**src/rtl/sdram_pkg.sv**
```systemverilog
`default_nettype none
// ============================================================================
// Module   : sdram_pkg
// Brief    : Shared state encoding and default burst geometry for the SDRAM
//            request generator.
// Revision : 1.0 - initial release
// ============================================================================
package sdram_pkg;

  localparam int unsigned c_burst_len    = 512;
  localparam int unsigned c_frame_bursts = 600;

  localparam int unsigned c_st_w    = 2;
  localparam logic [1:0]  c_st_idle = 2'd0;
  localparam logic [1:0]  c_st_req  = 2'd1;
  localparam logic [1:0]  c_st_gap  = 2'd2;

endpackage
`default_nettype wire

```
**src/rtl/sdram_req_chan.sv**
```systemverilog
`default_nettype none
// ============================================================================
// Module   : sdram_req_chan
// Brief    : One burst-request channel: IDLE/REQ/GAP FSM, burst address,
//            burst counter and deferred frame alignment.
// Revision : 1.0 - initial release
// ============================================================================
module sdram_req_chan
  import sdram_pkg::*;
#(
  parameter int unsigned BURST_LEN    = c_burst_len,
  parameter int unsigned FRAME_BURSTS = c_frame_bursts,
  parameter int unsigned ADDR_W       = 20
) (
  input  logic              clk,
  input  logic              rst_n,
  input  logic              start,
  input  logic              ack,
  input  logic              frame_start,
  output logic              req,
  output logic [ADDR_W-1:0] addr,
  output logic              frame_end
);

  localparam int unsigned       c_cnt_w     = (FRAME_BURSTS > 1) ? $clog2(FRAME_BURSTS) : 1;
  localparam int unsigned       c_last_i    = FRAME_BURSTS - 1;
  localparam logic [c_cnt_w-1:0] c_cnt_last = c_last_i[c_cnt_w-1:0];
  localparam logic [ADDR_W-1:0]  c_step     = BURST_LEN[ADDR_W-1:0];

  logic [c_st_w-1:0]  r_state;
  logic [c_st_w-1:0]  w_state_nxt;
  logic               r_req;
  logic [ADDR_W-1:0]  r_addr;
  logic [ADDR_W-1:0]  w_addr_nxt;
  logic [c_cnt_w-1:0] r_cnt;
  logic [c_cnt_w-1:0] w_cnt_nxt;
  logic               r_pend;
  logic               w_pend_nxt;
  logic               w_frame_end;

  always_ff @(posedge clk) begin
    if (!rst_n) begin
      r_state <= c_st_idle;
      r_req   <= 1'b0;
      r_addr  <= '0;
      r_cnt   <= '0;
      r_pend  <= 1'b0;
    end else begin
      r_state <= w_state_nxt;
      r_req   <= (w_state_nxt == c_st_req);
      r_addr  <= w_addr_nxt;
      r_cnt   <= w_cnt_nxt;
      r_pend  <= w_pend_nxt;
    end
  end

  always_comb begin
    w_state_nxt = r_state;
    case (r_state)
      c_st_idle: if (start) w_state_nxt = c_st_req;
      c_st_req:  if (ack)   w_state_nxt = c_st_gap;
      c_st_gap:  w_state_nxt = c_st_idle;
      default:   w_state_nxt = c_st_idle;
    endcase
  end

  // A frame_start seen during REQ is parked and applied on that request's ack
  always_comb begin
    w_addr_nxt  = r_addr;
    w_cnt_nxt   = r_cnt;
    w_pend_nxt  = r_pend;
    w_frame_end = 1'b0;
    if (r_state == c_st_req) begin
      if (ack) begin
        w_pend_nxt = 1'b0;
        if (r_pend || frame_start) begin
          w_addr_nxt = '0;
          w_cnt_nxt  = '0;
        end else if (r_cnt == c_cnt_last) begin
          w_addr_nxt  = '0;
          w_cnt_nxt   = '0;
          w_frame_end = 1'b1;
        end else begin
          w_addr_nxt = r_addr + c_step;
          w_cnt_nxt  = r_cnt + c_cnt_w'(1);
        end
      end else if (frame_start) begin
        w_pend_nxt = 1'b1;
      end
    end else if (frame_start) begin
      w_addr_nxt = '0;
      w_cnt_nxt  = '0;
      w_pend_nxt = 1'b0;
    end
  end

  assign req       = r_req;
  assign addr      = r_addr;
  assign frame_end = w_frame_end;

endmodule
`default_nettype wire

```
**src/rtl/sdram_req_gen.sv**
```systemverilog
`default_nettype none
// ============================================================================
// Module   : sdram_req_gen
// Brief    : Camera-write / display-read SDRAM burst request generator with
//            double-buffered frame bank selection. Optional request watchdog
//            enabled by macro SDRAM_REQ_TIMEOUT_EN.
// Revision : 1.0 - initial release
// ============================================================================
module sdram_req_gen
  import sdram_pkg::*;
#(
  parameter int unsigned BURST_LEN    = c_burst_len,
  parameter int unsigned FRAME_BURSTS = c_frame_bursts,
  parameter int unsigned LVL_W        = 10,
  parameter int unsigned ADDR_W       = 20,
  parameter int unsigned TIMEOUT      = 4096
) (
  input  logic              clk,
  input  logic              rst_n,
  input  logic [LVL_W-1:0]  wr_fifo_rdusedw,
  input  logic [LVL_W-1:0]  rd_fifo_wrusedw,
  input  logic              wr_frame_start,
  input  logic              rd_frame_start,
  input  logic              wr_sdram_ack,
  input  logic              rd_sdram_ack,
  output logic              wr_sdram_req,
  output logic              rd_sdram_req,
  output logic [ADDR_W-1:0] wr_addr,
  output logic [ADDR_W-1:0] rd_addr,
  output logic              wr_bank,
  output logic              rd_bank,
  output logic              wr_frame_done
`ifdef SDRAM_REQ_TIMEOUT_EN
  ,
  output logic              req_timeout
`endif
);

  localparam logic [LVL_W:0] c_burst_lvl = BURST_LEN[LVL_W:0];

  logic w_wr_start;
  logic w_rd_start;
  logic w_wr_frame_end;
  logic w_rd_frame_end;
  logic r_wr_bank;
  logic r_rd_bank;
  logic r_last_full;
  logic r_wr_frame_done;

  assign w_wr_start = ({1'b0, wr_fifo_rdusedw} >= c_burst_lvl);
  assign w_rd_start = ({1'b0, rd_fifo_wrusedw} <  c_burst_lvl);

  generate
    if (TIMEOUT < 2) begin : g_chk_timeout
      $error("TIMEOUT must be at least 2");
    end
  endgenerate

  sdram_req_chan #(
    .BURST_LEN    (BURST_LEN),
    .FRAME_BURSTS (FRAME_BURSTS),
    .ADDR_W       (ADDR_W)
  ) u_wr_chan (
    .clk         (clk),
    .rst_n       (rst_n),
    .start       (w_wr_start),
    .ack         (wr_sdram_ack),
    .frame_start (wr_frame_start),
    .req         (wr_sdram_req),
    .addr        (wr_addr),
    .frame_end   (w_wr_frame_end)
  );

  sdram_req_chan #(
    .BURST_LEN    (BURST_LEN),
    .FRAME_BURSTS (FRAME_BURSTS),
    .ADDR_W       (ADDR_W)
  ) u_rd_chan (
    .clk         (clk),
    .rst_n       (rst_n),
    .start       (w_rd_start),
    .ack         (rd_sdram_ack),
    .frame_start (rd_frame_start),
    .req         (rd_sdram_req),
    .addr        (rd_addr),
    .frame_end   (w_rd_frame_end)
  );

  // Reader follows the newest completed bank; nonblocking order means a
  // same-cycle write completion is only visible to the next read frame
  always_ff @(posedge clk) begin
    if (!rst_n) begin
      r_wr_bank       <= 1'b0;
      r_rd_bank       <= 1'b0;
      r_last_full     <= 1'b0;
      r_wr_frame_done <= 1'b0;
    end else begin
      r_wr_frame_done <= w_wr_frame_end;
      if (w_wr_frame_end) begin
        r_wr_bank   <= ~r_wr_bank;
        r_last_full <= r_wr_bank;
      end
      if (w_rd_frame_end) begin
        r_rd_bank <= r_last_full;
      end
    end
  end

  assign wr_bank       = r_wr_bank;
  assign rd_bank       = r_rd_bank;
  assign wr_frame_done = r_wr_frame_done;

`ifdef SDRAM_REQ_TIMEOUT_EN
  localparam int unsigned       c_to_w    = $clog2(TIMEOUT + 1);
  localparam int unsigned       c_to_li   = TIMEOUT - 1;
  localparam logic [c_to_w-1:0] c_to_last = c_to_li[c_to_w-1:0];

  logic [c_to_w-1:0] r_wr_to_cnt;
  logic [c_to_w-1:0] r_rd_to_cnt;
  logic              r_req_timeout;

  always_ff @(posedge clk) begin
    if (!rst_n) begin
      r_wr_to_cnt   <= '0;
      r_rd_to_cnt   <= '0;
      r_req_timeout <= 1'b0;
    end else begin
      r_wr_to_cnt <= wr_sdram_req ? r_wr_to_cnt + c_to_w'(1) : '0;
      r_rd_to_cnt <= rd_sdram_req ? r_rd_to_cnt + c_to_w'(1) : '0;
      if ((wr_sdram_req && (r_wr_to_cnt == c_to_last)) ||
          (rd_sdram_req && (r_rd_to_cnt == c_to_last))) begin
        r_req_timeout <= 1'b1;
      end
    end
  end

  assign req_timeout = r_req_timeout;
`endif

endmodule
`default_nettype wire

```
**config.mk**
```make
export PLATFORM = ihp-sg13g2
export DESIGN_NAME = sdram_req_gen
export DESIGN_NICKNAME = d
export VERILOG_FILES = /design/src/rtl/sdram_pkg.sv /design/src/rtl/sdram_req_chan.sv /design/src/rtl/sdram_req_gen.sv
export SDC_FILE = /design/constraint.sdc
export NUM_CORES = 1
export LEC_CHECK = 0
export BUFFER_PORTS_ARGS = -buffer_cell sg13g2_buf_2
export CORE_MARGIN = 30
export CORE_UTILIZATION = 56
export CTS_CLUSTER_DIAMETER = 50
export DETAILED_ROUTE_END_ITERATION = 16
export PLACE_DENSITY_LB_ADDON = 0.15
export SETUP_SLACK_MARGIN = 0.02
export SKIP_LAST_GASP = 1
export SLEW_MARGIN = 10
export SYNTH_ARGS = -nofsm -noshare
export SYNTH_HDL_FRONTEND = slang
export SYNTH_SLANG_ARGS = --single-unit
```
**constraint.sdc**
```tcl
create_clock -name clk -period 1.5 [get_ports clk]
set_clock_uncertainty 0.05 [all_clocks]
set_input_delay 0.3 -clock clk [delete_from_list [all_inputs] [get_ports clk]]
set_output_delay 0.3 -clock clk [all_outputs]
set_load 0.005 [all_outputs]
```
==> results of run 1 <==
report_power, final:
part / switching, mW / internal (mW)
clock: 0.301 / 0.229
combinational: 0.0821 / 0.0445
sequential: 0.0115 / 1.89
total: 0.395 / 2.16
metal layers:
metal   vias up  track usage  wire, um
Metal5        -            0        49
Metal4        5            0       268
Metal3       52       0.0783      4160
Metal2     1136        0.143      5490
Metal1     1399            -         -
placed cells by master (no fill, tap or decap):
cell type and count:
a21oi_1 12, or3_2 3, buf_4 9, dfrbpq_1 52
and4_2 1, inv_1 14, nor2_1 16, or3_1 26
tiehi 52, o21ai_1 34, xnor2_1 4, and3_1 4
mux2_1 7, nor3_1 7, nand3_1 12, nor4_1 4
nor4_2 2, and4_1 3, a22oi_1 2, nand3b_1 9
nand4_1 13, nor2b_1 2, and2_1 10, or4_1 1
nor2b_2 2, mux2_2 4, nand2b_1 9, buf_2 35
a221oi_1 24, nor2_2 2, buf_1 19, nand2_1 16
or2_1 10, tielo 18
logic make-up (layout without fill, tap and decap cells):
group / count (synthesis) / in the layout / share of synthesized area
xor+xnor: 4 / 4 / 0.0103
mux: 11 / 11 / 0.0368
flops: 52 / 52 / 0.453
other cells: 2 / 70 / 0.00258
compound gates: 72 / 72 / 0.140
buf+inv: 44 / 77 / 0.0777
simple gates: 152 / 152 / 0.280
cell usage after synthesis, drive strengths merged (11+ instances only):
library cell | number | area [um2]
nor2 | 18 | 138
dfrbpq | 52 | 2550
nand3 | 12 | 109
o21ai | 34 | 308
a21oi | 12 | 109
mux2 | 11 | 207
buf | 34 | 383
nand2 | 16 | 116
a221oi | 24 | 348
nand4 | 13 | 142
or3 | 29 | 374
worst max-delay path, stage by stage, from the launching register on:
cell and delay [ns]:
dfrbpq_1 0.22, nor2b_2 0.23, mux2_2 0.26, buf_2 0.13
or3_2 0.19, a221oi_1 0.13
worst max-delay path by stage:
stage	start	end	slack (ns)	cells past startpoint
floorplan	u_rd_chan.r_state[0]$_SDFF_PN0_	u_rd_chan.addr[17]$_SDFFE_PN0P_	0.36	6
global placement	u_rd_chan.r_state[0]$_SDFF_PN0_	u_rd_chan.r_cnt[4]$_SDFFE_PN0P_	0.16	5
detailed placement	u_rd_chan.r_state[0]$_SDFF_PN0_	u_rd_chan.r_cnt[4]$_SDFFE_PN0P_	0.16	5
CTS	u_rd_chan.r_state[0]$_SDFF_PN0_	u_rd_chan.r_cnt[4]$_SDFFE_PN0P_	0.14	5
global route	u_rd_chan.r_state[0]$_SDFF_PN0_	u_rd_chan.addr[11]$_SDFFE_PN0P_	0.07	5
finish	u_rd_chan.r_state[0]$_SDFF_PN0_	u_rd_chan.addr[15]$_SDFFE_PN0P_	0.15	5
stage by stage:
| step | setup slack (ns) | hold slack [ns] | utilization | power, mW | instance area (um2) |
|---|---|---|---|---|---|
| 2_1_floorplan | 0.364 | 0.208 | - | 2.03 | 6120 |
| 3_3_place_gp | 0.164 | 0.219 | 0.631 | 2.05 | 6190 |
| 3_5_place_dp | 0.156 | 0.220 | 0.631 | 2.05 | 6190 |
| 4_1_cts | 0.142 | 0.183 | 0.647 | 2.57 | 6340 |
| 5_1_grt | 0.0659 | 0.190 | 0.647 | 2.64 | 6340 |
| 6_report | 0.151 | 0.198 | 0.647 | 2.56 | 6340 |
final cells by class:
type / count / area, um2 / share of cell area
multi-input cells: 239 / 2630 / 0.414
inverters: 10 / 54.4 / 0.00858
clock inverters: 4 / 21.8 / 0.00343
clock buffers: 9 / 131 / 0.0206
repair buffers: 54 / 455 / 0.0718
flip-flops and latches: 52 / 2550 / 0.401
tie cells: 70 / 508 / 0.0801
sequential cells by signal (all words and copies together) (netlist names):
signal and cells:
u_rd_chan.r_pend 1, u_wr_chan.r_state 2, u_wr_chan.r_pend 1, u_rd_chan.r_state 2, wr_frame_done 1, u_rd_chan.r_cnt 10, r_last_full 1, wr_bank 1
rd_bank 1, u_wr_chan.r_cnt 10, u_rd_chan.addr 11, u_wr_chan.addr 11
==> flow_summary.toml, run 1 <==
[outcome]
status = "finished clean"

[logic_synthesis]
synth_seq_cells = 52
yosysWarnings = 1
ys_seq_area_frac = 0.453
ys.flop_type = "dfrbpq_1"
syn_area_per_cell_um2 = 16.7
synthCells = 337
syn-cell-area_um2 = 5630
ys_types = 35

[floorplanning]
start_util = 0.573
rows = 26
die-area_um2 = 25700
die_w_um = 160
core_area_um2 = 9810
io_pins = 71
taps = 0
dieHeight_um = 160

[placed_design]
gp_congestion = 0.520
placed_cells = 425
dp_hpwl_mm = 7.90
port_buffers = 34

[finish]
finalNonFillerCells = 438
fill_cells = 488
syn_to_final_growth_pct = 12.8
nets = 462
n_antenna_cell = 0
drive_gt1_frac = 0.132

[sta]
timing_max_transition_violations_final = 0
drv_fanout = 0
worst_pin_slew_ns = 0.215
period_share = 0.899
finalHoldViolations = 0
clock.fmax_ghz = 0.741
period_needed_ns = 1.35
finalSetupViolCount = 0
setup_tns_ns = 0
rsz0062_at_grt = "false"
max_slew_margin = 0.914

[cts]
clock-sinks = 52
clock-root-buffer = "buf_4"
clk_latency_ns = 0.23
cts-resized-gates = 0
cts_max_level = 3
cts_setup_buffers = 0
numCtsBuffers = 9
tritoncts = "done"
path_clk_slew_ns = 0.05
ctsHoldBuffers = 0
cts_buffer_depth = 2

[worst_setup_path]
setup.worst_path.start_class = "flop"
required_ns = 1.54
crit_arrival_ns = 1.39
r2r_slack_ns = 0.15
critical_path_class = "flop to flop"
cp_max_fo = 8
endpoint_kind = "flop"
r2r_end = "u_rd_chan.addr[15]$_SDFFE_PN0P_"
r2r_start = "u_rd_chan.r_state[0]$_SDFF_PN0_"
reg2reg_depth = 5

[hold_path]
hold_end = "u_rd_chan.r_state[0]$_SDFF_PN0_"
min_delay_path_depth = 4
hold_path.class = "primary input to flop"
hp-start = "rd_fifo_wrusedw[9]"

[detailed_routing]
routed_via_density = 5.92
routed_wl_mm = 9.97
wl_per_cell_um = 22.8
drt_pass1_iterations = 4
vias = 2592
ant_nets = 0
dr.first_iter.drc_count = 157
drc = 0

[global_route]
grt_pass1_vias = 2619
grt_pass1_wl_mm = 16.1
grt_antenna_before_repair = 0
grt_max_degree = 9
overflow = 0
track_usage = 0.0534

[flow_run]
maxCapViolCount = 0

[power]
ir_worst_vdd_uv = 3710
cellPowerDensity_nw_per_um2 = 403
power_leakage_nw = 242
Power figures use the tool's default switching activity.
==> run 2: changes to the inputs <==
Settings changed: CORE_UTILIZATION 56 to 50.
Clock period 1.5 ns to 1.1 ns, I/O delays scaled along.
==> run 2 against run 1 <==
The flow now finishes with violations (setup timing); sequential power rose by 36%; critical path depth rose by 1; maximum frequency rose by 17%; die area rose by 7.4%; sequential share of layout area fell by 4.9 points; critical endpoint is now u_rd_chan.addr[19]$_SDFFE_PN0P_; non-clock buffer count rose by 60; first-iteration DRC count fell by 8.3%; utilization rose by 0.35 points; sequential cell count did not move; routed wire length rose by 9.9%; register-to-register slack got worse by 0.21 ns.
==> flow_summary.toml, run 2 (same netlist as run 1, synthesis figures left out) <==
[worst_setup_path]
endpoint_kind = "flop"
path_buf_inv = 2
path_cells = "nor2b_2 -> buf_1 -> buf_1 -> mux2_2 -> and4_1 -> nor4_2"
critPathSlowestCell = "mux2_2"
crit_arrival_ns = 1.21
setup.worst_path.start_class = "flop"
critPathMostFrequentCell = "buf_1"
cp_num_cells = 6
required_ns = 1.15
max_stage_delay_ns = 0.22
cp_max_fo = 7
critical_path_class = "flop to flop"
reg2reg_depth = 6
cpLargestDelayFamily = "simple AND/OR/NAND/NOR gates"

[cts]
cts_buffer_depth = 2
numCtsBuffers = 9
path_clk_slew_ns = 0.05
clk_latency_ns = 0.24
clock-root-buffer = "buf_4"
ctsHoldBuffers = 0
cts_max_level = 3
tritoncts = "done"
clock-sinks = 52

[hold_path]
min_delay_path_depth = 4
hold_path.class = "primary input to flop"

[sta]
timing_max_transition_violations_final = 0
finalHoldViolations = 0
setup_ws_ns = -0.0559
period_needed_ns = 1.16
finalSetupViolCount = 26
worst_pin_slew_ns = 0.195
hold_ws_ns = 0.133
setup_tns_ns = -0.553
clock.fmax_ghz = 0.865
drv_fanout = 0
period_share = 1.05
rsz0062_at_grt = "true"
max_slew_margin = 0.922

[detailed_routing]
vias = 2817
ant_nets = 0
wl_per_cell_um = 21.9
routed_via_density = 5.62
routed_wl_mm = 11.0
dr.first_iter.drc_count = 144
drt_pass1_iterations = 4
drc = 0

[power]
ir_worst_vdd_uv = 4100
cellPowerDensity_nw_per_um2 = 502
power_leakage_nw = 284

[global_route]
grt_pass1_vias = 2805
overflow = 0
track_usage = 0.0528
grt_antenna_before_repair = 0
grt_max_degree = 9
grt_pass1_wl_mm = 17.2

[floorplanning]
rows = 28
core_area_um2 = 11200
dieHeight_um = 166
start_util = 0.503
die-area_um2 = 27600
taps = 0
die_w_um = 166
io_pins = 71

[flow_run]
maxCapViolCount = 0

[outcome]
status = "finished with violations"
failed_checks = "setup timing"

[finish]
drive_gt1_frac = 0.228
n_antenna_cell = 0
nets = 522
utilization = 0.650
fill_cells = 560
final_common_cell = "tiehi"
finalNonFillerCells = 501
fin_area_um2 = 7270
syn_to_final_growth_pct = 29.2
layout_common_cells = "tiehi (52), buf_1 (50), buf_2 (49)"

[placed_design]
gp_congestion = 0.511
dp_hpwl_mm = 8.23
placed_cells = 463
placed_cell_area_um2 = 6620
port_buffers = 34
## run 2: path summary, 6_finish.rpt
path | startpoint | endpoint | slack, ns
min reg2reg | u_rd_chan.r_cnt[5]$_SDFFE_PN0P_ | u_rd_chan.r_cnt[5]$_SDFFE_PN0P_ | 0.29
min | rd_fifo_wrusedw[9] | u_rd_chan.r_state[0]$_SDFF_PN0_ | 0.13
max | u_rd_chan.r_state[0]$_SDFF_PN0_ | u_rd_chan.addr[19]$_SDFFE_PN0P_ | -0.06
max reg2reg | u_rd_chan.r_state[0]$_SDFF_PN0_ | u_rd_chan.addr[19]$_SDFFE_PN0P_ | -0.06
## run 2: layout make-up
| class | instances | area, um2 | area share |
|---|---|---|---|
| Clock buffer | 12 | 152 | 0.0210 |
| Clock inverter | 4 | 21.8 | 0.00300 |
| Inverter | 10 | 54.4 | 0.00749 |
| Multi-Input combinational cell | 239 | 2730 | 0.375 |
| Sequential cell | 52 | 2560 | 0.352 |
| Tie cell | 70 | 508 | 0.0699 |
| Timing Repair Buffer | 114 | 1240 | 0.171 |
## run 2: worst register-to-register path, stage delays in order, from the launching register on
cell	delay, ns
dfrbpq_2	0.19
nor2b_2	0.14
buf_1	0.11
buf_1	0.08
mux2_2	0.22
and4_1	0.11
nor4_2	0.12
## run 2: per-stage QoR
stage	total power, mW	setup slack (ns)
3_5_place_dp	2.84	-0.0305
3_3_place_gp	2.83	-0.0182
2_1_floorplan	2.77	0.0164
6_report	3.65	-0.0559
4_1_cts	3.62	-0.0288
5_1_grt	3.78	-0.107
## run 2: timing repair
item                                    CTS  global route
pin swaps                                13            27
hold endpoints to repair                  0             0
resized for setup                        11            38
endpoints found under the setup margin   34            45
setup buffers                             7            19
## run 2: where the power goes
part	internal [mW]	switching, mW
combinational	0.138	0.140
sequential	2.57	0.0116
clock	0.344	0.439
total	3.06	0.591
## run 2: routing by layer
metal | routed length (um) | track usage | up-vias
Metal1 | - | - | 1521
Metal2 | 6250 | 0.141 | 1254
Metal3 | 4470 | 0.0776 | 42
Metal4 | 238 | 0 | 0
Metal5 | 0 | 0 | -
==> run 3: changes to the inputs <==
Settings changed: CELL_PAD_IN_SITES_DETAIL_PLACEMENT set to 0, CELL_PAD_IN_SITES_GLOBAL_PLACEMENT set to 2, CORE_UTILIZATION 50 to 33.
==> run 3 against run 2 <==
The flow still finishes with violations (setup timing); non-clock buffer count increased by 8; maximum frequency decreased by 0.82%; routed wire length increased by 7.5%; final area increased by 0.45%; setup slack got worse by 0.0096 ns.
==> flow_summary.toml, run 3 (same netlist as run 1, synthesis figures left out) <==
[cts]
clock-sinks = 52
tritoncts = "done"
numCtsBuffers = 9
clk_latency_ns = 0.24
clock-root-buffer = "buf_4"
cts_buffer_depth = 2
ctsHoldBuffers = 0
cts_max_level = 3
path_clk_slew_ns = 0.06

[detailed_routing]
dr.first_iter.drc_count = 95
drc = 0
routed_via_density = 5.36
metal4_length_um = 15
vias = 2722
drt_pass1_iterations = 4
wl_per_cell_um = 23.2
wl_metal3_mm = 4.95
routed_wl_mm = 11.8
metal2_length_mm = 6.82
ant_nets = 0

[worst_setup_path]
cp_max_fo = 7
setup.worst_path.start_class = "flop"
crit_arrival_ns = 1.22
r2r_start = "u_rd_chan.r_state[0]$_SDFF_PN0_"
r2r_end = "u_rd_chan.r_cnt[9]$_SDFFE_PN0P_"
endpoint_kind = "flop"
critical_path_class = "flop to flop"
required_ns = 1.15
r2r_slack_ns = -0.07
reg2reg_depth = 5

[sta]
clock.fmax_ghz = 0.858
finalHoldViolations = 0
setup_ws_ns = -0.0655
period_share = 1.06
finalSetupViolCount = 36
drv_fanout = 0
period_needed_ns = 1.17
max_slew_margin = 0.924
rsz0062_at_grt = "true"
worst_pin_slew_ns = 0.191
timing_max_transition_violations_final = 0

[placed_design]
dp_hpwl_mm = 9.18
gp_congestion = 0.506
port_buffers = 34

[hold_path]
hold_end = "u_rd_chan.r_state[0]$_SDFF_PN0_"
hold_path.class = "primary input to flop"
min_delay_path_depth = 4
hp-start = "rd_fifo_wrusedw[9]"

[power]
cellPowerDensity_nw_per_um2 = 500
combPwrFrac = 0.079
p_total_mw = 3.65
p_sw_mw = 0.600
p_seq_frac = 0.708
swShare = 0.164
intPower_mw = 3.05
ir_worst_vdd_uv = 6420
p_clk_frac = 0.213
power_leakage_nw = 616

[floorplanning]
rows = 34
start_util = 0.337
dieHeight_um = 191
die-area_um2 = 36300
die_w_um = 191
io_pins = 71
taps = 0
core_area_um2 = 16700

[outcome]
failed_checks = "setup timing"
status = "finished with violations"

[finish]
final_common_cell = "buf_1"
n_antenna_cell = 0
syn_to_final_growth_pct = 29.7
drive_gt1_frac = 0.215
layout_common_cells = "buf_1 (58), tiehi (52), dfrbpq_1 (49)"
nets = 530
utilization = 0.437

[global_route]
overflow = 0
grt_pass1_vias = 2887
grt_pass1_wl_mm = 18.5
track_usage = 0.0443
grt_antenna_before_repair = 0
grt_max_degree = 9

[flow_run]
maxCapViolCount = 0
[run 3: cell type report]
type                    instances  area (um2)
flip-flops and latches         52        2550
repair buffers                122        1290
multi-input cells             239        2720
tie cells                      70         508
clock inverters                 4        21.8
clock buffers                  11         145
inverters                      10        54.4
fillers                      1050        9420
[run 3: repair_timing]
item | CTS | global route
setup buffers | 13 | 3
resized for setup | 37 | 13
pin swaps | 25 | 14
setup endpoints to repair | 40 | 45
[run 3: routing by layer]
| layer | share of wire | global-route usage |
|---|---|---|
| Metal4 | 0.0013 | 0 |
| Metal3 | 0.42 | 0.0679 |
| Metal5 | 0 | 0 |
| Metal2 | 0.58 | 0.114 |
[run 3: per-stage QoR]
step                TNS [ns]  instances  hold WS (ns)  cell area, um2  setup slack (ns)
floorplan                  0        405         0.208            6150            0.0164
CTS                    -1.42        505         0.109            7190           -0.0643
global route           -3.93        508         0.114            7300            -0.148
finish                -0.950        508         0.120            7300           -0.0655
detailed placement    -0.990        478         0.261            6680           -0.0530
global placement      -0.886        478         0.258            6680           -0.0521
[run 3: worst max path at each step]
stage	startpoint	endpoint	slack [ns]	cells past startpoint
3_3_place_gp	u_rd_chan.r_state[0]$_SDFF_PN0_	u_rd_chan.addr[19]$_SDFFE_PN0P_	-0.05	5
3_5_place_dp	u_rd_chan.r_state[0]$_SDFF_PN0_	u_rd_chan.addr[19]$_SDFFE_PN0P_	-0.05	5
5_1_grt	u_rd_chan.r_state[0]$_SDFF_PN0_	u_rd_chan.addr[12]$_SDFFE_PN0P_	-0.15	5
6_report	u_rd_chan.r_state[0]$_SDFF_PN0_	u_rd_chan.r_cnt[9]$_SDFFE_PN0P_	-0.07	5
2_1_floorplan	u_rd_chan.r_state[0]$_SDFF_PN0_	u_rd_chan.addr[12]$_SDFFE_PN0P_	0.02	6
4_1_cts	u_rd_chan.r_state[0]$_SDFF_PN0_	u_rd_chan.addr[12]$_SDFFE_PN0P_	-0.06	5
[run 3: power groups by stage]
stage / clock, mW / sequential, mW / combinational [mW]
5_1_grt: 0.886 / 2.58 / 0.317
6_report: 0.779 / 2.58 / 0.287
3_3_place_gp: 0 / 2.62 / 0.206
3_5_place_dp: 0 / 2.62 / 0.207
2_1_floorplan: 0 / 2.62 / 0.148
4_1_cts: 0.829 / 2.58 / 0.268
[run 3: worst max-delay path: stages (launching register included)]
cell      delay [ns]
dfrbpq_2        0.19
nor2b_2         0.18
mux2_2          0.26
buf_2           0.10
or3_1           0.13
a221oi_1        0.11
